Note: the PDK is modified. The flow below ran on IHP SG13G2 with a modified .lib file, in which the cells' delays, pin capacitances and power were randomly rescaled. The results are therefore not those of the original IHP SG13G2. The other PDK files (.lef, .gds, wire RC) are unchanged.

$ cat src/rtl/neuron_cfg_decoder.sv
// Host programming stream decoder for the neuron array.
// Parses header, per-neuron records and the run-phase mu stream.
module neuron_cfg_decoder #(
  parameter int FP_DATA_WIDTH   = 16,
  parameter int TEN_DATA_WIDTH  = 2,
  parameter int NUM_NEURON      = 512,
  parameter int NEURON_ID_WIDTH = 9,
  parameter int MAX_ACTIVE      = 16,
  localparam int QA_W  = $clog2(MAX_ACTIVE),
  localparam int CNT_W = $clog2(MAX_ACTIVE + 1)
) (
  input  logic                       clk,
  input  logic                       reset_l,
  input  logic [FP_DATA_WIDTH-1:0]   ins,
  input  logic                       ins_valid,
  output logic                       load_we,
  output logic [FP_DATA_WIDTH-1:0]   vmem_out,
  output logic [FP_DATA_WIDTH-1:0]   mu_out,
  output logic [NEURON_ID_WIDTH-1:0] neuron_sel,
  output logic                       qram_we,
  output logic [QA_W-1:0]            qram_addr,
  output logic [TEN_DATA_WIDTH-1:0]  qram_data,
  output logic                       mu_valid,
  output logic [FP_DATA_WIDTH-1:0]   mu_data,
  output logic [CNT_W-1:0]           n_active,
  output logic                       cfg_done,
  output logic [FP_DATA_WIDTH-1:0]   mu_count,
  output logic                       err
);

  localparam logic [FP_DATA_WIDTH-1:0] ALL1 = '1;
  localparam logic [FP_DATA_WIDTH-1:0] NN =
    FP_DATA_WIDTH'(NUM_NEURON);
  localparam logic [FP_DATA_WIDTH-1:0] MAXA =
    FP_DATA_WIDTH'(MAX_ACTIVE);

  typedef enum logic [2:0] {
    S_IDLE, S_SYNC, S_VMEM, S_MU,
    S_NID, S_QROW, S_RUN, S_ERR
  } state_t;

  state_t                     state, state_n;
  logic [FP_DATA_WIDTH-1:0]   vbuf, vbuf_n;
  logic [FP_DATA_WIDTH-1:0]   mbuf, mbuf_n;
  logic [QA_W-1:0]            rec, rec_n;
  logic [QA_W-1:0]            q, q_n;
  logic                       load_n, qwe_n, muv_n;
  logic [FP_DATA_WIDTH-1:0]   vout_n, muout_n, mud_n, cnt_n;
  logic [NEURON_ID_WIDTH-1:0] sel_n;
  logic [QA_W-1:0]            qaddr_n;
  logic [TEN_DATA_WIDTH-1:0]  qdata_n;
  logic [CNT_W-1:0]           nact_n;
  logic                       q_last, rec_last;

  assign q_last   = CNT_W'(q) == n_active - CNT_W'(1);
  assign rec_last = CNT_W'(rec) == n_active - CNT_W'(1);

  always_comb begin
    state_n = state;
    vbuf_n  = vbuf;
    mbuf_n  = mbuf;
    rec_n   = rec;
    q_n     = q;
    load_n  = 1'b0;
    qwe_n   = 1'b0;
    muv_n   = 1'b0;
    vout_n  = vmem_out;
    muout_n = mu_out;
    mud_n   = mu_data;
    cnt_n   = mu_count;
    sel_n   = neuron_sel;
    qaddr_n = qram_addr;
    qdata_n = qram_data;
    nact_n  = n_active;
    if (ins_valid) begin
      unique case (state)
        S_IDLE: begin
          if (ins != '0 && ins <= MAXA) begin
            nact_n  = CNT_W'(ins);
            state_n = S_SYNC;
          end else begin
            state_n = S_ERR;
          end
        end
        S_SYNC: begin
          if (ins == ALL1) begin
            rec_n   = '0;
            state_n = S_VMEM;
          end else begin
            state_n = S_ERR;
          end
        end
        S_VMEM: begin
          vbuf_n  = ins;
          state_n = S_MU;
        end
        S_MU: begin
          mbuf_n  = ins;
          state_n = S_NID;
        end
        S_NID: begin
          if (ins < NN) begin
            sel_n   = ins[NEURON_ID_WIDTH-1:0];
            load_n  = 1'b1;
            vout_n  = vbuf;
            muout_n = mbuf;
            q_n     = '0;
            state_n = S_QROW;
          end else begin
            state_n = S_ERR;
          end
        end
        S_QROW: begin
          qwe_n   = 1'b1;
          qaddr_n = q;
          qdata_n = ins[TEN_DATA_WIDTH-1:0];
          q_n     = q + QA_W'(1);
          if (q_last) begin
            if (rec_last) begin
              state_n = S_RUN;
            end else begin
              rec_n   = rec + QA_W'(1);
              state_n = S_VMEM;
            end
          end
        end
        S_RUN: begin
          // All-ones is the abort word, never a mu value
          if (ins == ALL1) begin
            nact_n  = '0;
            cnt_n   = '0;
            state_n = S_IDLE;
          end else begin
            muv_n = 1'b1;
            mud_n = ins;
            if (mu_count != ALL1)
              cnt_n = mu_count + FP_DATA_WIDTH'(1);
          end
        end
        S_ERR: begin
          if (ins == ALL1)
            state_n = S_IDLE;
        end
        default: state_n = S_IDLE;
      endcase
    end
  end

  always_ff @(posedge clk or negedge reset_l) begin
    if (!reset_l) begin
      state      <= S_IDLE;
      vbuf       <= '0;
      mbuf       <= '0;
      rec        <= '0;
      q          <= '0;
      load_we    <= 1'b0;
      qram_we    <= 1'b0;
      mu_valid   <= 1'b0;
      vmem_out   <= '0;
      mu_out     <= '0;
      mu_data    <= '0;
      mu_count   <= '0;
      neuron_sel <= '0;
      qram_addr  <= '0;
      qram_data  <= '0;
      n_active   <= '0;
      cfg_done   <= 1'b0;
      err        <= 1'b0;
    end else begin
      state      <= state_n;
      vbuf       <= vbuf_n;
      mbuf       <= mbuf_n;
      rec        <= rec_n;
      q          <= q_n;
      load_we    <= load_n;
      qram_we    <= qwe_n;
      mu_valid   <= muv_n;
      vmem_out   <= vout_n;
      mu_out     <= muout_n;
      mu_data    <= mud_n;
      mu_count   <= cnt_n;
      neuron_sel <= sel_n;
      qram_addr  <= qaddr_n;
      qram_data  <= qdata_n;
      n_active   <= nact_n;
      cfg_done   <= state_n == S_RUN;
      err        <= state_n == S_ERR;
    end
  end

endmodule

$ cat config.mk
export PLATFORM = ihp-sg13g2
export DESIGN_NAME = neuron_cfg_decoder
export DESIGN_NICKNAME = d
export VERILOG_FILES = /design/src/rtl/neuron_cfg_decoder.sv
export SDC_FILE = /design/constraint.sdc
export NUM_CORES = 1
export LEC_CHECK = 0
export ABC_AREA = 1
export BUFFER_PORTS_ARGS = -buffer_cell sg13g2_buf_4
export CAP_MARGIN = 5
export CORE_MARGIN = 24
export CORE_UTILIZATION = 45
export CTS_CLUSTER_DIAMETER = 150
export DETAILED_ROUTE_END_ITERATION = 12
export GPL_ROUTABILITY_DRIVEN = 0
export GPL_TIMING_DRIVEN = 0
export LIB_FILES = /design/modified/sg13g2_stdcell_typ_1p20V_25C.lib
export PLACE_DENSITY_LB_ADDON = 0.05
export SYNTH_ARGS = -nofsm -noshare
export SYNTH_HDL_FRONTEND = slang
export SYNTH_SLANG_ARGS = --single-unit
$ cat constraint.sdc
create_clock -name clk -period 3.5 [get_ports clk]
set_clock_uncertainty 0.2 [all_clocks]
set_input_delay 0.525 -clock clk [delete_from_list [all_inputs] [get_ports clk]]
set_output_delay 0.525 -clock clk [all_outputs]
set_load 0.02 [all_outputs]
$ cat ihp-sg13g2_excerpts/config.mk
# From ihp-sg13g2/config.mk (excerpt)
# The design's config.mk overrides what is set with ?=.
export DONT_USE_CELLS += \
sg13g2_lgcp_1 \
sg13g2_sighold \
sg13g2_slgcp_1 \
sg13g2_dfrbp_2
export IO_PLACER_V ?= Metal2
export IO_PLACER_H ?= Metal3
export MIN_ROUTING_LAYER    ?= Metal2
export MAX_ROUTING_LAYER    ?= Metal5
$ cat ihp-sg13g2_excerpts/tech.lef
# From ihp-sg13g2/lef/sg13g2_tech.lef (excerpt)
LAYER Metal2
  TYPE ROUTING ;
  DIRECTION VERTICAL ;
  PITCH 0.48 ;
  WIDTH 0.20 ;
END Metal2
LAYER Metal3
  TYPE ROUTING ;
  DIRECTION HORIZONTAL ;
  PITCH 0.42 ;
  WIDTH 0.20 ;
END Metal3
LAYER Metal4
  TYPE ROUTING ;
  DIRECTION VERTICAL ;
  PITCH 0.48 ;
  WIDTH 0.20 ;
END Metal4
LAYER Metal5
  TYPE ROUTING ;
  DIRECTION HORIZONTAL ;
  PITCH 0.42 ;
  WIDTH 0.20 ;
END Metal5
# From ihp-sg13g2/lef/sg13g2_stdcell.lef (excerpt)
SITE CoreSite
  CLASS CORE ;
  SIZE 0.48 BY 3.78 ;
END CoreSite
$ cat ihp-sg13g2_excerpts/setRC.tcl
# From ihp-sg13g2/setRC.tcl (excerpt)
# kohm/um and pF/um, for estimates until the routed wires are extracted.
set_layer_rc -layer Metal2 -resistance 2.53519E-03 -capacitance 1.69121E-04
set_layer_rc -layer Metal3 -resistance 1.54329E-03 -capacitance 1.82832E-04
set_layer_rc -layer Metal4 -resistance 6.31424E-04 -capacitance 1.66454E-04
set_layer_rc -layer Metal5 -resistance 6.84051E-04 -capacitance 8.57431E-05
set_wire_rc -signal -resistance 2.07259E-03 -capacitance 1.73072E-04
set_wire_rc -clock -resistance 2.48603E-03 -capacitance 1.44812E-04
$ cat ihp-sg13g2_excerpts/modified/cells.lib
/* modified .lib (not the original values) */
/* Excerpt of the modified library that the flow read. It holds, for a selection of cell families,
   the type with the most total area after synthesis (run 1). Some cells of the worst setup path
   after layout (run 1) are included. Some of that path's arcs have their delay table, with only the
   index points near the path's slews and loads. The other tables are samples, cut to their first
   index points. Everything else is left out. */
/* /design/modified/sg13g2_stdcell_typ_1p20V_25C.lib (modified) */
library (sg13g2_stdcell_typ_1p20V_25C) {
  delay_model : table_lookup;
  capacitive_load_unit (1,pf);
  leakage_power_unit : "1pW";
  time_unit : "1ns";
  voltage_unit : "1V";
  input_threshold_pct_fall : 50;
  input_threshold_pct_rise : 50;
  nom_voltage : 1.2;
  output_threshold_pct_fall : 50;
  output_threshold_pct_rise : 50;
  slew_lower_threshold_pct_fall : 20;
  slew_lower_threshold_pct_rise : 20;
  slew_upper_threshold_pct_fall : 80;
  slew_upper_threshold_pct_rise : 80;
  power_lut_template (POWER_7x7ds1) {
    variable_1 : input_transition_time;
    variable_2 : total_output_net_capacitance;
  }
  lu_table_template (TIMING_DELAY_7x7ds1) {
    variable_1 : input_net_transition;
    variable_2 : total_output_net_capacitance;
  }
  power_lut_template (passive_POWER_7x1ds1) {
    variable_1 : input_transition_time;
  }
  cell (sg13g2_a21oi_1) {
    area : 9.072;
    cell_leakage_power : 83.5682;
    pin (Y) {
      direction : "output";
      function : "!((A1*A2)+B1)";
      timing () {
        related_pin : "A1";
        timing_sense : negative_unate;
        timing_type : combinational;
        cell_rise (TIMING_DELAY_7x7ds1) {
          index_1 ("0.0186, 0.0966, 0.174");
          index_2 ("0.001, 0.0234");
          values ( \
            "0.0605142, 0.230527", \
            "0.0937157, 0.272399", \
            "0.11189, 0.307603" \
          );
        }
      }
    }
    pin (A1) {
      direction : "input";
      capacitance : 0.00277281;
    }
    pin (A2) {
      direction : "input";
      capacitance : 0.00280553;
    }
    pin (B1) {
      direction : "input";
      capacitance : 0.00264803;
    }
  }
  cell (sg13g2_and3_1) {
    area : 12.7008;
    cell_leakage_power : 80.6641;
    pin (X) {
      direction : "output";
      function : "(A*B*C)";
      timing () {
        related_pin : "A";
        timing_sense : positive_unate;
        timing_type : combinational;
        cell_rise (TIMING_DELAY_7x7ds1) {
          index_1 ("0.0966, 0.174");
          index_2 ("0.001, 0.0234");
          values ( \
            "0.119266, 0.193862", \
            "0.141952, 0.218052" \
          );
        }
      }
    }
    pin (A) {
      direction : "input";
      capacitance : 0.00251036;
    }
    pin (B) {
      direction : "input";
      capacitance : 0.00248927;
    }
    pin (C) {
      direction : "input";
      capacitance : 0.00249726;
    }
  }
  cell (sg13g2_buf_1) {
    area : 7.2576;
    cell_leakage_power : 90.4599;
    pin (X) {
      direction : "output";
      function : "A";
      timing () {
        related_pin : "A";
        timing_sense : positive_unate;
        timing_type : combinational;
        cell_rise (TIMING_DELAY_7x7ds1) {
          index_1 ("0.0186, 0.0966");
          index_2 ("0.0234, 0.039, 0.0648");
          values ( \
            "0.10609, 0.14618, 0.212353", \
            "0.13729, 0.177445, 0.243515" \
          );
        }
      }
    }
    pin (A) {
      direction : "input";
      capacitance : 0.00183335;
    }
  }
  cell (sg13g2_dfrbpq_1) {
    area : 48.9888;
    cell_leakage_power : 377.782;
    pin (Q) {
      direction : "output";
      function : "IQ";
      timing () {
        related_pin : "CLK";
        timing_sense : non_unate;
        timing_type : rising_edge;
        cell_rise (TIMING_DELAY_7x7ds1) {
          index_1 ("0.0186, 0.0966, 0.174");
          index_2 ("0.0234, 0.039");
          values ( \
            "0.283592, 0.339036", \
            "0.332419, 0.388012", \
            "0.36512, 0.420699" \
          );
        }
      }
    }
    pin (CLK) {
      direction : "input";
      capacitance : 0.0026035;
      internal_power () {
        rise_power (passive_POWER_7x1ds1) {
          index_1 ("0.0186, 0.0966");
          values ( \
            "0.00927931, 0.00895482" \
          );
        }
      }
    }
    pin (D) {
      direction : "input";
      capacitance : 0.00133444;
    }
    pin (RESET_B) {
      direction : "input";
      capacitance : 0.00478146;
    }
    ff (IQ,IQN) {
      clear : "RESET_B'";
      clocked_on : "CLK";
      next_state : "D";
    }
  }
  cell (sg13g2_inv_1) {
    area : 5.4432;
    cell_leakage_power : 39.062;
    pin (Y) {
      direction : "output";
      function : "!(A)";
      timing () {
        related_pin : "A";
        timing_sense : negative_unate;
        timing_type : combinational;
        cell_rise (TIMING_DELAY_7x7ds1) {
          index_1 ("0.174, 0.3294, 0.6408");
          index_2 ("0.001, 0.0234");
          values ( \
            "0.0504485, 0.164251", \
            "0.062679, 0.217349", \
            "0.0770309, 0.294463" \
          );
        }
      }
    }
    pin (A) {
      direction : "input";
      capacitance : 0.00226529;
    }
  }
  cell (sg13g2_mux2_1) {
    area : 18.144;
    cell_leakage_power : 113.316;
    pin (X) {
      direction : "output";
      function : "(!S*A0)+(S*A1)";
      timing () {
        related_pin : "A0";
        timing_sense : positive_unate;
        timing_type : combinational;
        cell_rise (TIMING_DELAY_7x7ds1) {
          index_1 ("0.0186, 0.0966, 0.174");
          index_2 ("0.001, 0.0234, 0.039");
          values ( \
            "0.0793178, 0.150218, 0.194784", \
            "0.114972, 0.186207, 0.23087", \
            "0.139235, 0.211366, 0.256173" \
          );
        }
      }
    }
    pin (A0) {
      direction : "input";
      capacitance : 0.00244688;
    }
    pin (A1) {
      direction : "input";
      capacitance : 0.00253846;
    }
    pin (S) {
      direction : "input";
      capacitance : 0.00444427;
    }
  }
  cell (sg13g2_nand2_1) {
    area : 7.2576;
    cell_leakage_power : 40.6228;
    pin (Y) {
      direction : "output";
      function : "!(A*B)";
      timing () {
        related_pin : "A";
        timing_sense : negative_unate;
        timing_type : combinational;
        cell_fall (TIMING_DELAY_7x7ds1) {
          index_1 ("0.0966, 0.174");
          index_2 ("0.001, 0.0234, 0.039");
          values ( \
            "0.0619295, 0.193751, 0.269307", \
            "0.0769541, 0.235402, 0.316122" \
          );
        }
      }
      internal_power () {
        related_pin : "B";
        rise_power (POWER_7x7ds1) {
          index_1 ("0.0186, 0.0966");
          index_2 ("0.001, 0.0234");
          values ( \
            "0.00140025, 0.00150616", \
            "0.00129074, 0.00140844" \
          );
        }
      }
    }
    pin (A) {
      direction : "input";
      capacitance : 0.00308795;
    }
    pin (B) {
      direction : "input";
      capacitance : 0.00318659;
    }
  }
  cell (sg13g2_nor2_1) {
    area : 7.2576;
    cell_leakage_power : 57.2172;
    pin (Y) {
      direction : "output";
      function : "!(A+B)";
    }
    pin (A) {
      direction : "input";
      capacitance : 0.00316231;
    }
    pin (B) {
      direction : "input";
      capacitance : 0.00303582;
    }
  }
  cell (sg13g2_nor2b_1) {
    area : 9.072;
    pin (Y) {
      direction : "output";
      function : "!(A+!B_N)";
      timing () {
        related_pin : "A";
        timing_sense : negative_unate;
        timing_type : combinational;
        cell_rise (TIMING_DELAY_7x7ds1) {
          index_1 ("0.174, 0.3294");
          index_2 ("0.001, 0.0234, 0.039");
          values ( \
            "0.102394, 0.343363, 0.476338", \
            "0.126843, 0.427735, 0.574249" \
          );
        }
      }
    }
    pin (A) {
      direction : "input";
      capacitance : 0.00304042;
    }
    pin (B_N) {
      direction : "input";
      capacitance : 0.00235657;
    }
  }
  cell (sg13g2_o21ai_1) {
    area : 9.072;
    cell_leakage_power : 94.98;
    pin (Y) {
      direction : "output";
      function : "!((A1+A2)*B1)";
      timing () {
        related_pin : "A1";
        timing_sense : negative_unate;
        timing_type : combinational;
        cell_rise (TIMING_DELAY_7x7ds1) {
          index_1 ("0.0186, 0.0966");
          index_2 ("0.001, 0.0234");
          values ( \
            "0.0748625, 0.250462", \
            "0.10679, 0.286756" \
          );
        }
      }
      internal_power () {
        related_pin : "B1";
        rise_power (POWER_7x7ds1) {
          index_1 ("0.0186, 0.0966, 0.174");
          index_2 ("0.001, 0.0234");
          values ( \
            "0.00212315, 0.002767", \
            "0.00193088, 0.00247109", \
            "0.00211677, 0.00228974" \
          );
        }
      }
    }
    pin (A1) {
      direction : "input";
      capacitance : 0.0030344;
    }
    pin (A2) {
      direction : "input";
      capacitance : 0.00300654;
    }
    pin (B1) {
      direction : "input";
      capacitance : 0.00288867;
    }
  }
  cell (sg13g2_or2_2) {
    area : 10.8864;
    cell_leakage_power : 85.7407;
    pin (X) {
      direction : "output";
      function : "(A+B)";
      timing () {
        related_pin : "A";
        timing_sense : positive_unate;
        timing_type : combinational;
        cell_rise (TIMING_DELAY_7x7ds1) {
          index_1 ("0.0186, 0.0966");
          index_2 ("0.001, 0.0468, 0.078");
          values ( \
            "0.0872164, 0.181025, 0.238212", \
            "0.14164, 0.236455, 0.293619" \
          );
        }
      }
    }
    pin (A) {
      direction : "input";
      capacitance : 0.00250521;
    }
    pin (B) {
      direction : "input";
      capacitance : 0.0023293;
    }
  }
  cell (sg13g2_xnor2_1) {
    area : 14.5152;
    cell_leakage_power : 81.8021;
    pin (Y) {
      direction : "output";
      function : "!(A^B)";
      timing () {
        related_pin : "A";
        timing_sense : non_unate;
        timing_type : combinational;
        cell_rise (TIMING_DELAY_7x7ds1) {
          index_1 ("0.0186, 0.0966, 0.174");
          index_2 ("0.001, 0.0234");
          values ( \
            "0.0745227, 0.255389", \
            "0.112255, 0.299459", \
            "0.135695, 0.337523" \
          );
        }
      }
    }
    pin (A) {
      direction : "input";
      capacitance : 0.00444121;
    }
    pin (B) {
      direction : "input";
      capacitance : 0.00401976;
    }
  }
}
# results with the modified .lib
Yosys cells after proc, flatten, opt, wreduce, memory -nomap -nowiden:

Index checks and enable logic that the tools add are counted.

* register bits: 132
* output and inout bits: 89
* logic and storage cells: 88

* add/sub/neg operators: 4
* $lt $le $gt $ge: 2
* equal/unequal tests: 19
* muxes and demuxes: 27
* bitwise logic cells: 1
* reductions and logical operators: 17

Operators with widths (number)
* 16-bit 2-to-1 mux: 2
* 3-bit case mux with 7 select lines: 1
* 3-bit == test, second input constant: 6
* 3-bit 2-to-1 mux: 6
* 16-bit by 1-bit adder with 16-bit output, second input constant: 1
* 16-bit == test, second input constant: 1
* 16-bit by 5-bit <= comparator with 1-bit output, second input constant: 1
* 16-bit by 10-bit less-than comparator with 1-bit output, second input constant: 1
* 4-bit 2-to-1 mux: 4
* 16-bit != test, second input constant: 1
* 4-bit case mux with 2 select lines: 2
* 16-bit nonzero test: 1
* 2-bit != test, second input constant: 6
* 3-bit AND reduction: 4
* 4-bit by 5-bit == test with 1-bit output: 2
* 5-bit 2-to-1 mux: 2
* 5-bit case mux with 2 select lines: 1
* 4-bit by 1-bit adder with 4-bit output, second input constant: 2
* 1-bit 2-to-1 mux: 8
* 2-bit nonzero test: 4
* 3-bit by 2-bit == test with 1-bit output, second input constant: 2
* 2-bit AND reduction: 3
* 5-bit AND reduction: 1
* 5-bit by 1-bit subtractor with 5-bit output, second input constant: 1
* 7 further kinds: 7

Longest topological paths before layout:

Gate-level depths: netlist (run 1).

* depth after elaboration: 7
* mapped depth: 14
* mapped depth without buffers: 14

Least setup slack after synthesis (run 1):

No wires, ideal clock.

* path type: input to register
* from: input port ins[1]
* to: register cfg_done
* arrival: 1.828 ns
* data required time: 3.133 ns
* slack: 1.305 ns
* stages: 11
* path through: inv_1 -> nor4_1 -> nand2_1 -> nor2_1 -> inv_1 -> nand2_1 -> nand2_1 -> nor3_1 -> nand2_1 -> o21ai_1 -> nor2_1

* cells in the longest elaborated chain, start to end: 6
* elaborated cells between the ends (all ways): 12
* those cells by class: 2 x order compare; 2 x eq/ne; 6 x mux; 2 x reduce/logical

RTL lines
* from (decl): line 14 `input logic [FP_DATA_WIDTH-1:0] ins,`
* 16-bit by 5-bit <= comparator with 1-bit output / 16-bit nonzero test (equally long branches): line 78 `if (ins != '0 && ins <= MAXA) begin`
* 1-bit logical AND: line 78
* 3-bit 2-to-1 mux: line 78
* 3-bit case mux with 7 select lines (*): line 76 `unique case (state)`
* 3-bit 2-to-1 mux (*): line 75 `if (ins_valid) begin`
* 3-bit == test (*): line 186 `cfg_done <= state_n == S_RUN;`
* to (signal assigned): line 167 `cfg_done <= 1'b0;`
* to (signal assigned): line 186
* to (decl): line 26 `output logic cfg_done,`

Every way passes the cells marked *; elsewhere a longest branch is shown, timed or not.
A chain may end at the register's enable or synchronous reset.

Worst setup path after layout (run 1):

* from: register mu_count[0]
* to: register mu_count[12]

* cells in the longest elaborated chain, start to end: 3
* elaborated cells between the ends (all ways): 6
* those cells by class: 1 x add/sub; 1 x eq/ne; 2 x mux; 2 x reduce/logical

RTL lines
* from (decl): line 27 `output logic [FP_DATA_WIDTH-1:0] mu_count,`
* from (signal assigned): line 181 `mu_count <= cnt_n;`
* 16-bit by 1-bit adder with 16-bit output / 16-bit != test (equally long branches): line 137, 136
* 16-bit 2-to-1 mux / 2-bit nonzero test (equally long branches)
* 16-bit 2-to-1 mux / 3-bit AND reduction (equally long branches)

Several ways; a longest one is shown, not always the timed one. The select of a mux whose other input is x is not followed.

The excerpt's cells in the synthesized netlist (run 1):

Cells by type
* dfrbpq_1: number 132, total area 6466.5 µm²
* nand2_1: number 133, total area 965.3 µm²
* o21ai_1: number 85, total area 771.1 µm²
* mux2_1: number 32, total area 580.6 µm²
* inv_1: number 65, total area 353.8 µm²
* buf_1: number 31, total area 225.0 µm²
* xnor2_1: number 12, total area 174.2 µm²
* nor2_1: number 10, total area 72.6 µm²
* a21oi_1: number 7, total area 63.5 µm²
* and3_1: number 5, total area 63.5 µm²
* or2_2: number 2, total area 21.8 µm²
* nor2b_1: number 2, total area 18.1 µm²
* other types (15): number 85, total area 854.5 µm²
* total: number 601, total area 10630.5 µm²

Slew, load and delay along the final worst setup path (run 1):

Extracted parasitics: loads include the wires, and delays are computed at the effective capacitance, not at the whole load.

* path type: register to register
* clock arrival at the launching flip-flop: 0.2982 ns

Arc by arc
* dfrbpq_1: timing arc CLK->Q, edge in and out rise->rise, wire delay to the input 0.0000 ns, input transition 0.0194 ns, load 0.0248 pF, cell delay 0.2891 ns, output arrival 0.5873 ns
* and3_1: timing arc A->X, edge in and out rise->rise, wire delay to the input 0.0003 ns, input transition 0.1367 ns, load 0.0121 pF, cell delay 0.1683 ns, output arrival 0.7559 ns
* nand4_1: timing arc A->Y, edge in and out rise->fall, wire delay to the input 0.0002 ns, input transition 0.0656 ns, load 0.0171 pF, cell delay 0.2394 ns, output arrival 0.9955 ns
* inv_1: timing arc A->Y, edge in and out fall->rise, wire delay to the input 0.0002 ns, input transition 0.2555 ns, load 0.0040 pF, cell delay 0.0749 ns, output arrival 1.0707 ns
* nand4_1: timing arc A->Y, edge in and out rise->fall, wire delay to the input 0.0000 ns, input transition 0.0629 ns, load 0.0122 pF, cell delay 0.1917 ns, output arrival 1.2624 ns
* inv_1: timing arc A->Y, edge in and out fall->rise, wire delay to the input 0.0001 ns, input transition 0.1966 ns, load 0.0035 pF, cell delay 0.0658 ns, output arrival 1.3283 ns
* nand4_1: timing arc A->Y, edge in and out rise->fall, wire delay to the input 0.0000 ns, input transition 0.0533 ns, load 0.0128 pF, cell delay 0.1932 ns, output arrival 1.5215 ns
* nor2b_1: timing arc A->Y, edge in and out fall->rise, wire delay to the input 0.0002 ns, input transition 0.2071 ns, load 0.0040 pF, cell delay 0.1417 ns, output arrival 1.6634 ns
* nand4_1: timing arc A->Y, edge in and out rise->fall, wire delay to the input 0.0000 ns, input transition 0.1209 ns, load 0.0030 pF, cell delay 0.1246 ns, output arrival 1.7880 ns
* buf_2: timing arc A->X, edge in and out fall->fall, wire delay to the input 0.0000 ns, input transition 0.1003 ns, load 0.0234 pF, cell delay 0.1188 ns, output arrival 1.9068 ns
* nand2_1: timing arc A->Y, edge in and out fall->rise, wire delay to the input 0.0002 ns, input transition 0.0453 ns, load 0.0270 pF, cell delay 0.1305 ns, output arrival 2.0375 ns
* buf_2: timing arc A->X, edge in and out rise->rise, wire delay to the input 0.0001 ns, input transition 0.1482 ns, load 0.0186 pF, cell delay 0.1262 ns, output arrival 2.1638 ns
* buf_1: timing arc A->X, edge in and out rise->rise, wire delay to the input 0.0002 ns, input transition 0.0476 ns, load 0.0437 pF, cell delay 0.1695 ns, output arrival 2.3335 ns
* nand2_1: timing arc A->Y, edge in and out rise->fall, wire delay to the input 0.0003 ns, input transition 0.1682 ns, load 0.0038 pF, cell delay 0.0951 ns, output arrival 2.4290 ns
* nand2_1: timing arc A->Y, edge in and out fall->rise, wire delay to the input 0.0000 ns, input transition 0.0687 ns, load 0.0032 pF, cell delay 0.0512 ns, output arrival 2.4801 ns

* arrival: 2.4802 ns
* data required time: 3.4482 ns
* slack: 0.9681 ns

# results with the modified .lib
==> results of run 1 <==
==> where the power goes <==
group,internal [uW],switching [uW]
sequential,2180,150
combinational,361,545
clock,972,490
total,3520,1190
==> flip-flops by register name, summed over array words and instances, names as in the netlist, 5 cells and up <==
| signal | flops |
|---|---|
| n_active | 5 |
| vbuf | 16 |
| mbuf | 16 |
| mu_out | 16 |
| mu_count | 16 |
| neuron_sel | 9 |
| mu_data | 16 |
| vmem_out | 16 |
==> per-layer routing <==
metal / vias to the layer above / wire length [um] / track usage (%)
Metal3: 70 / 9970 / 11.9
Metal2: 2139 / 12800 / 19.6
Metal5: - / 0 / 0
Metal4: 0 / 375 / 0.0531
Metal1: 2497 / - / -
==> path summary, 6_finish.rpt <==
| path | end | slack [ns] | startpoint | cells past startpoint |
|---|---|---|---|---|
| setup / recovery | mu_count[12] | 0.97 | mu_count[0] | 14 |
| min in group asynchronous | vbuf[11] | 0.55 | reset_l | 3 |
| hold / removal | mbuf[3] | 0.16 | mbuf[3] | 2 |
| max in group asynchronous | mu_data[5] | 2.01 | reset_l | 5 |
| hold reg to reg | mbuf[3] | 0.16 | mbuf[3] | 2 |
| setup reg to reg | mu_count[12] | 0.97 | mu_count[0] | 14 |
==> placed cells by master, fill, tap and decap left out, drive strengths merged, types with 2 or more instances in the layout <==
master / synthesis / routed
inv: 65 / 65
nor2: 13 / 13
xnor2: 12 / 12
nand3: 37 / 37
nor2b: 2 / 2
and3: 5 / 5
or2: 4 / 4
mux2: 32 / 32
a21oi: 8 / 8
nand3b: 4 / 4
nand2b: 9 / 9
nand2: 133 / 133
o21ai: 85 / 85
buf: 34 / 240
dfrbpq: 132 / 132
nand4: 12 / 12
nor3: 4 / 4
nor4: 6 / 6
==> critical path: stages, from the launching register on <==
cell      delay, ns
dfrbpq_1       0.29
and3_1         0.17
nand4_1        0.24
inv_1          0.07
nand4_1        0.19
inv_1          0.07
nand4_1        0.19
nor2b_1        0.14
nand4_1        0.12
buf_2          0.12
nand2_1        0.13
buf_2          0.13
buf_1          0.17
nand2_1        0.10
nand2_1        0.05
==> cells by family (layout without fill, tap and decap cells) <==
group | after synthesis | in the layout | share of synthesized area [%]
flops | 132 | 132 | 60.8
compound gates | 95 | 95 | 8.21
xor+xnor | 13 | 13 | 1.78
buf+inv | 99 | 305 | 5.84
mux | 32 | 32 | 5.46
simple gates | 230 | 230 | 17.9
==> metrics by stage <==
stage	hold WS (ns)	power, uW	utilization (%)	setup WS (ns)
finish	0.159	4700	60.6	0.968
CTS	0.164	4740	60.6	0.975
global placement	0.151	3220	52.4	0.758
floorplan	0.136	2870	-	1.30
global route	0.180	4940	60.6	0.689
detailed placement	0.155	3260	53.9	0.673
==> cell type report <==
| class | count | area (sq um) |
|---|---|---|
| inverters | 65 | 354 |
| flip-flops and latches | 132 | 6470 |
| repair buffers | 153 | 1880 |
| fillers | 1167 | 9150 |
| plain buffers | 34 | 267 |
| clock buffers | 53 | 1560 |
| multi-input cells | 370 | 3540 |
==> out/qor.csv, run 1 <==
metric,value,unit
commonest cells in the netlist,"133 x nand2_1, 132 x dfrbpq_1, 85 x o21ai_1",
via count,4706,
failing checks,fanout limit,
P_leak,0.496,uW
Post-Syn Area per Cell,17.7,sq um
CP Class,flop to flop,
max_slew headroom,78.8,%
Final TNS setup,0,ns
top post-synthesis cells by area,"dfrbpq_1 61%, nand2_1 9.1%, o21ai_1 7.3%, mux2_1 5.5%, inv_1 3.3%",
RSZ-0062 raised after global routing,no,
Post-Syn Area,0.0106,sq mm
pin count of the biggest net entering global routing,17,
pins over their fanout limit,1,
DP Area,0.0125,sq mm
Layout area overhead,32.4,%
initial antenna violation count,0,
post-route insts no fill,807,
crit path capture type,flop,
clock slew at reported path FFs,0.02,ns
Antenna Nets Post-Route,0,
Yosys reg bits,132,
Power Dens Cells,334,mW/mm^2
H-tree depth,5,
most frequent cell after synthesis,nand2_1,
Slew Limit Fails,0,
# setup viols final,0,
IO Count,108,
worst hold path class,flop to flop,
Initial Utilization,45.8,%
dominant cell type by area after synthesis,dfrbpq_1,
syn_nets,620,
Final Cell Area,0.0141,sq mm
maximum clock rate,395,MHz
via density per instance,5.83,
Die Area,0.0407,sq mm
CTS sink cnt,132,
Wirelength per Cell,28.7,um
post-DP HPWL,17700,um
Routed WL,23200,um
post-cts sizing count,0,
share of layout cells above drive strength 1,20.8,%
"Hold Violations, Final",0,
CTS root buf,buf_8,
CTS tree,done,
Tapcells,0,
Port Buffers,106,
Crit Path Max Fanout,8,
Post-CTS Setup Bufs,0,
detailed-route DRC error count,0,
worst skew pair latency,0.30,ns
crit start category,flop,
Worst EP arrival,2.48,ns
diodes inserted,0,
sequential element share of the synthesized area,60.8,%
Core Region,0.0232,sq mm
maximum vdd drop,10.9,mV
vias in the first global route,4991,
Gate Count Post-Synth,601,
Tcrit/Tclk final,72.3,%
Initial DRC Count,268,
gr ovfl total,0,
Max-cap violations,0,
DIE WIDTH,202,um
Slew @ Worst Pin,0.531,ns
Hold Buf Count CTS,0,
required time worst endpoint,3.45,ns
Max Root-Sink Buffers,3,
number of synthesis warnings,1,
Synth cell types,27,
global-route usage over all layers,7.66,%
prevailing post-synth register cell,dfrbpq_1,
Yosys top cell area share,60.8,%
Cell Rows,40,
first-pass GRT wire length,35500,um
cts bufs inserted,49,
Die Span Y,202,um
crit path time final,2.53,ns
Nets,824,
placed cells,754,
outcome,finished with violations,
router iterations before antenna repair,4,
Note: power is estimated with default switching activity, not from simulation.
==> inputs of run 2 (changes only) <==
ABC_AREA = 0   (was 1)
clock period = 2.44 ns   (was 3.5 ns; I/O delays follow)
# results with the modified .lib
==> out/qor.csv, run 2 <==
metric,value,unit,change
outcome,finished with violations,,
failing checks,fanout limit,,
most frequent cell after synthesis,dfrbpq_1,,
GRT Metal2 Usage,18.7,%,-0.90 points
maximum vdd drop,7.13,mV,-35%
fillers,1151,,-1.4%
pre-CTS WS,-0.318,ns,-0.991 ns
commonest cells in the netlist,"132 x dfrbpq_1, 96 x mux2_1, 35 x o21ai_1",,
Most Crowded Layer GR,Metal2,,
Metal4 Use GR,0,%,-0.053 points
DP Area,0.0125,sq mm,about the same
Slew @ Worst Pin,0.511,ns,-0.0198 ns
Final Cell Area,0.0141,sq mm,+0.13%
number of synthesis warnings,1,,unchanged
Yosys top cell area share,60.1,%,-0.76 points
worst skew pair latency,0.31,ns,about the same
detailed-route DRC error count,0,,unchanged
P_leak,0.504,uW,+1.7%
Die Span Y,203,um,+0.48%
"slowest stage delay, CP",0.30,ns,about the same
worst setup path endpoint,mu_data[9],,
Slew Limit Fails,0,,unchanged
via count,4304,,-8.5%
diodes inserted,0,,unchanged
pin count of the biggest net entering global routing,17,,unchanged
Gate Count Post-Synth,501,,-17%
CTS sink cnt,132,,unchanged
"leading cell type in the layout, fill and taps excluded",dfrbpq_1,,
"Hold Violations, Final",0,,unchanged
Yosys reg bits,132,,unchanged
Wirelength per Cell,32.4,um,+13%
pins over their fanout limit,1,,unchanged
"most used cell, CP",buf_1,,
required time worst endpoint,2.39,ns,-1.06 ns
"commonest cells after routing, fill and taps aside","132 x dfrbpq_1, 105 x buf_4, 96 x mux2_1, 72 x buf_1, 35 x o21ai_1",,
via density per instance,6.17,,+5.7%
Nets,715,,-13%
dominant cell type by area after synthesis,dfrbpq_1,,
gr ovfl total,0,,unchanged
Tapcells,0,,unchanged
RSZ-0062 raised after global routing,no,,
Max-cap violations,0,,unchanged
Max Root-Sink Buffers,3,,unchanged
Initial DRC Count,189,,-29%
first-pass GRT wire length,34800,um,-1.9%
router iterations before antenna repair,4,,unchanged
Crit Path Max Fanout,8,,unchanged
worst hold slack,0.0777,ns,-0.0810 ns
Synth cell types,35,,+30%
max_slew headroom,79.6,%,+0.79 points
"delay-heaviest family, CP",buffers and inverters,,
crit start category,primary input,,
Layout area overhead,30.9,%,
crit path time final,2.21,ns,
Worst EP arrival,2.16,ns,-0.32 ns
clock slew at reported path FFs,0.02,ns,about the same
Power Dens Cells,497,mW/mm^2,+49%
maximum clock rate,453,MHz,
sequential element share of the synthesized area,60.1,%,-0.76 points
Routed WL,22600,um,-2.4%
post-route setup slack,0.233,ns,-0.735 ns
CP startpoint,ins[1],,
crit path capture type,flop,,
Antenna Nets Post-Route,0,,unchanged
share of layout cells above drive strength 1,25.6,%,+4.8 points
reg2reg setup slack,0.30,ns,-0.67 ns
Port Buffers,98,,-7.5%
Cell Rows,40,,unchanged
syn_nets,520,,-16%
IO Count,108,,unchanged
Levels on crit path,11,,-3
Final Core Density,60.3,%,-0.30 points
# setup viols final,0,,unchanged
global-route usage over all layers,7.47,%,-0.19 points
cts bufs inserted,49,,unchanged
Post-Syn Area per Cell,21.5,sq um,+21%
Initial Utilization,46.1,%,+0.29 points
Die Area,0.0411,sq mm,+0.96%
prevailing post-synth register cell,dfrbpq_1,,
CTS tree,done,,
critical-path cell list,buf_2 -> nand4_1 -> or4_1 -> buf_2 -> buf_1 -> nand2_1 -> buf_1 -> buf_1 -> buf_1 -> buf_2 -> mux2_1,,
H-tree depth,5,,unchanged
top post-synthesis cells by area,"dfrbpq_1 60%, mux2_1 16%, o21ai_1 2.9%, buf_1 1.9%, nand2_1 1.8%",,
Metal3 Usage GRT,12.0,%,+0.088 points
post-DP HPWL,17200,um,-2.8%
Worst R2R Path Depth,9,,-5
CP Class,primary input to flop,,
Worst Path Buf+Inv,7,,+2
DIE WIDTH,203,um,+0.48%
Tcrit/Tclk final,90.5,%,
Reg-to-Reg End,cfg_done,,
CTS root buf,buf_8,,
Post-Syn Area,0.0108,sq mm,+1.3%
Core Region,0.0234,sq mm,+0.63%
vias in the first global route,4736,,-5.1%
initial antenna violation count,0,,unchanged
worst hold path class,primary input to flop,,
Worst R2R Start,n_active[1],,
Worst path slowest cell,or4_1,,
==> run 2: cell count changes after synthesis, sizes merged, moves of 7 or more <==
cell / before / now
nand2: 133 / 28
mux2: 32 / 96
o21ai: 85 / 35
inv: 65 / 17
nand3: 37 / 20
buf: 34 / 45
nor2: 13 / 22
xnor2: 12 / 3
and2: 1 / 8
==> run 2: power by group <==
group	internal, uW	switching (uW)
combinational	780	773
sequential	3150	196
clock	1390	711
total	5320	1680
==> run 2: worst register-to-register path, stage by stage, from the launching register on <==
cell and delay (ns):
dfrbpq_1 0.23, buf_2 0.08, buf_1 0.12, or2_1 0.20, nor2_1 0.12, a221oi_1 0.18
or3_1 0.25, a221oi_1 0.22, inv_1 0.09, nor4_1 0.23
==> run 2: per-stage QoR <==
stage                     TNS [ns]  total power, uW  std cells
final                            0             7000        698
after global routing             0             7340        698
after CTS                        0             7060        697
after detailed placement     -2.37             4930        644
after global placement           0             4860        599
after floorplan                  0             4350        501
==> run 2: layout make-up <==
cell class	count	area, sq um	share of cell area (%)
sequential	132	6470	45.9
multi-input combinational	307	3800	27.0
timing repair buffer	144	1760	12.5
clock buffer	53	1560	11.1
buffer	45	410	2.91
inverter	17	92.5	0.657
==> run 2: cells by family after synthesis <==
family | Yosys count | share of synthesized area [%]
simple gates | 137 | 11.7
flops | 132 | 60.1
mux | 96 | 16.2
compound gates | 65 | 6.12
buf+inv | 62 | 4.67
xor+xnor | 9 | 1.21
==> run 2: repair_timing <==
action                     CTS  global route
setup endpoints to repair    0             8
setup buffers                0             1
gates resized for setup      0             2
hold buffers                 0             0
==> run 2: how the worst min path moves through the flow <==
| stage | cells after the start | endpoint | from |
|---|---|---|---|
| 2_1_floorplan | 2 | vbuf[2] | vbuf[2] |
| 3_3_place_gp | 2 | vbuf[2] | vbuf[2] |
| 3_5_place_dp | 2 | vbuf[2] | vbuf[2] |
| 4_1_cts | 2 | mu_data[14] | ins[14] |
| 5_1_grt | 2 | vbuf[12] | ins[12] |
| 6_report | 2 | vbuf[14] | ins[14] |
==> run 2: routing by layer <==
| layer | part of all wire, % | wire [um] |
|---|---|---|
| Metal4 | 2.0 | 459 |
| Metal3 | 44 | 10000 |
| Metal2 | 54 | 12100 |
| Metal5 | 0 | 0 |
==> inputs of run 3 (changes only) <==
CORE_MARGIN = 22   (was 24)
SKIP_LAST_GASP = 1   (was default)
# results with the modified .lib
==> out/qor.csv, run 3 (synthesis results as in run 2) <==
metric,value,unit,change
outcome,finished with violations,,
failing checks,fanout limit,,
Crit Path Max Fanout,8,,unchanged
via density per instance,6.18,,+0.15%
detailed-route DRC error count,0,,unchanged
crit start category,primary input,,
gr ovfl total,0,,unchanged
Worst path slowest cell,or4_1,,
IO Count,108,,unchanged
CTS sink cnt,132,,unchanged
Metal4 wire len,388,um,-15%
via count,4323,,+0.44%
Worst Path Buf+Inv,7,,unchanged
combinational share of power,22.4,%,+0.2 points
Wirelength per Cell,31.3,um,-3.4%
Port Buffers,98,,unchanged
pins over their fanout limit,1,,unchanged
post-route insts no fill,700,,+0.29%
RSZ-0062 raised after global routing,no,,
P_leak,0.504,uW,about the same
Die Span Y,199,um,-2.0%
"slowest stage delay, CP",0.31,ns,about the same
CTS tree,done,,
placed cells,644,,unchanged
CP Class,primary input to flop,,
clock slew at reported path FFs,0.02,ns,about the same
CTS root buf,buf_8,,
"delay-heaviest family, CP",buffers and inverters,,
crit path time final,2.25,ns,+0.0454 ns
Final Cell Area,0.0141,sq mm,+0.17%
Die Area,0.0395,sq mm,-3.9%
critical-path cell list,buf_2 -> nand4_1 -> or4_1 -> buf_2 -> buf_1 -> nand2_1 -> buf_1 -> buf_1 -> buf_1 -> buf_2 -> mux2_1,,
fillers,1163,,+1.0%
Antenna Nets Post-Route,0,,unchanged
"leading cell type in the layout, fill and taps excluded",dfrbpq_1,,
Slew Limit Fails,0,,unchanged
Initial Utilization,46.1,%,unchanged
"most used cell, CP",buf_1,,
Metal2 WL,11900,um,-1.7%
DP Area,0.0125,sq mm,unchanged
Cell Rows,40,,unchanged
Tapcells,0,,unchanged
Net Sw Frac,23.9,%,-0.052 points
global-route usage over all layers,7.58,%,+0.10 points
first-pass GRT wire length,33300,um,-4.3%
max_slew headroom,79.4,%,-0.27 points
worst hold path class,primary input to flop,,
Switch Pwr,1680,uW,-0.26%
Routed WL,21900,um,-3.2%
Worst EP arrival,2.19,ns,+0.03 ns
Max-cap violations,0,,unchanged
# setup viols final,0,,unchanged
"Hold Violations, Final",0,,unchanged
worst skew pair latency,0.31,ns,about the same
reg2reg setup slack,0.29,ns,about the same
post-DP HPWL,16600,um,-3.1%
Core Region,0.0234,sq mm,unchanged
Layout area overhead,31.1,%,
"commonest cells after routing, fill and taps aside","132 x dfrbpq_1, 105 x buf_4, 96 x mux2_1, 73 x buf_1, 35 x o21ai_1",,
required time worst endpoint,2.38,ns,about the same
crit path capture type,flop,,
Tcrit/Tclk final,92.3,%,+1.9 points
diodes inserted,0,,unchanged
Initial DRC Count,242,,+28%
Seq pwr share,47.7,%,about the same
Slew @ Worst Pin,0.518,ns,+0.00670 ns
maximum clock rate,444,MHz,-2.0%
Power Dens Cells,496,mW/mm^2,-0.21%
Metal3 wire len,9580,um,-4.4%
share of layout cells above drive strength 1,25.6,%,-0.073 points
Clock power frac,30.0,%,about the same
maximum vdd drop,4.93,mV,-31%
DIE WIDTH,199,um,-2.0%
Int Pwr,5320,uW,about the same
initial antenna violation count,0,,unchanged
vias in the first global route,4682,,-1.1%
H-tree depth,5,,unchanged
router iterations before antenna repair,4,,unchanged
Max Root-Sink Buffers,3,,unchanged
cts bufs inserted,49,,unchanged
Nets,717,,+0.28%
pin count of the biggest net entering global routing,17,,unchanged
run 3: changes by cell type in the layout (fill, tap and decap cells not counted), sizes merged:
| cell | before | now |
|---|---|---|
| buf | 242 | 243 |
| dlygate4sd3 | 0 | 1 |
run 3: what timing repair did:
item,4_1_cts,5_1_grt
hold buffers,0,1
setup endpoints to repair,1,2
pin swaps,1,0
hold endpoints to repair,0,1
resized for setup,0,2
setup buffers,2,0
run 3: layer usage:
metal	track usage, %	vias up	share of wire (%)
Metal5	0	-	0
Metal1	-	2243	-
Metal3	12.1	74	44
Metal4	0	0	1.8
Metal2	19.0	2006	54
run 3: final cells by class:
| cell class | instances | area (sq um) | area share [%] |
|---|---|---|---|
| plain buffers | 45 | 410 | 2.91 |
| clock buffers | 53 | 1560 | 11.1 |
| inverters | 17 | 92.5 | 0.656 |
| multi-input cells | 307 | 3800 | 26.9 |
| flip-flops and latches | 132 | 6470 | 45.8 |
| repair buffers | 146 | 1780 | 12.6 |
run 3: final timing paths:
path | start | end | cells past startpoint
worst max-delay path | ins[1] | mu_data[13] | 11
worst min-delay path | ins[12] | mu_data[12] | 2
worst max register to register | state[2] | mu_data[13] | 11
worst min register to register | vbuf[2] | vbuf[2] | 2
max in group asynchronous | reset_l | mu_data[3] | 4
min in group asynchronous | reset_l | mu_out[4] | 2
run 3: power by group through the flow:
stage / sequential, uW / combinational, uW / clock, uW
detailed placement: 3360 / 1570 / 0
CTS: 3340 / 1580 / 2130
global placement: 3340 / 1510 / 0
global route: 3380 / 1720 / 2250
floorplan: 3450 / 899 / 0
finish: 3340 / 1560 / 2100
run 3: worst reg2reg max path, stage delays in order, from the launching register on:
cell      delay (ns)
dfrbpq_1        0.21
buf_2           0.07
buf_1           0.15
nand2_2         0.10
buf_1           0.15
nor2_2          0.22
nand2_1         0.12
buf_1           0.12
buf_1           0.17
buf_1           0.14
buf_2           0.16
mux2_1          0.18
run 3: through the flow:
step	power [uW]	utilization (%)	TNS, ns	hold WS, ns	setup slack (ns)
after floorplan	4350	-	0	0.130	0.467
after global placement	4860	52.2	-0.123	0.143	-0.0202
after detailed placement	4920	53.5	-2.65	0.147	-0.344
after CTS	7060	60.3	0	0.0506	0.100
after global routing	7340	60.4	0	0.000694	0.0625
final	7000	60.4	0	0.0676	0.188
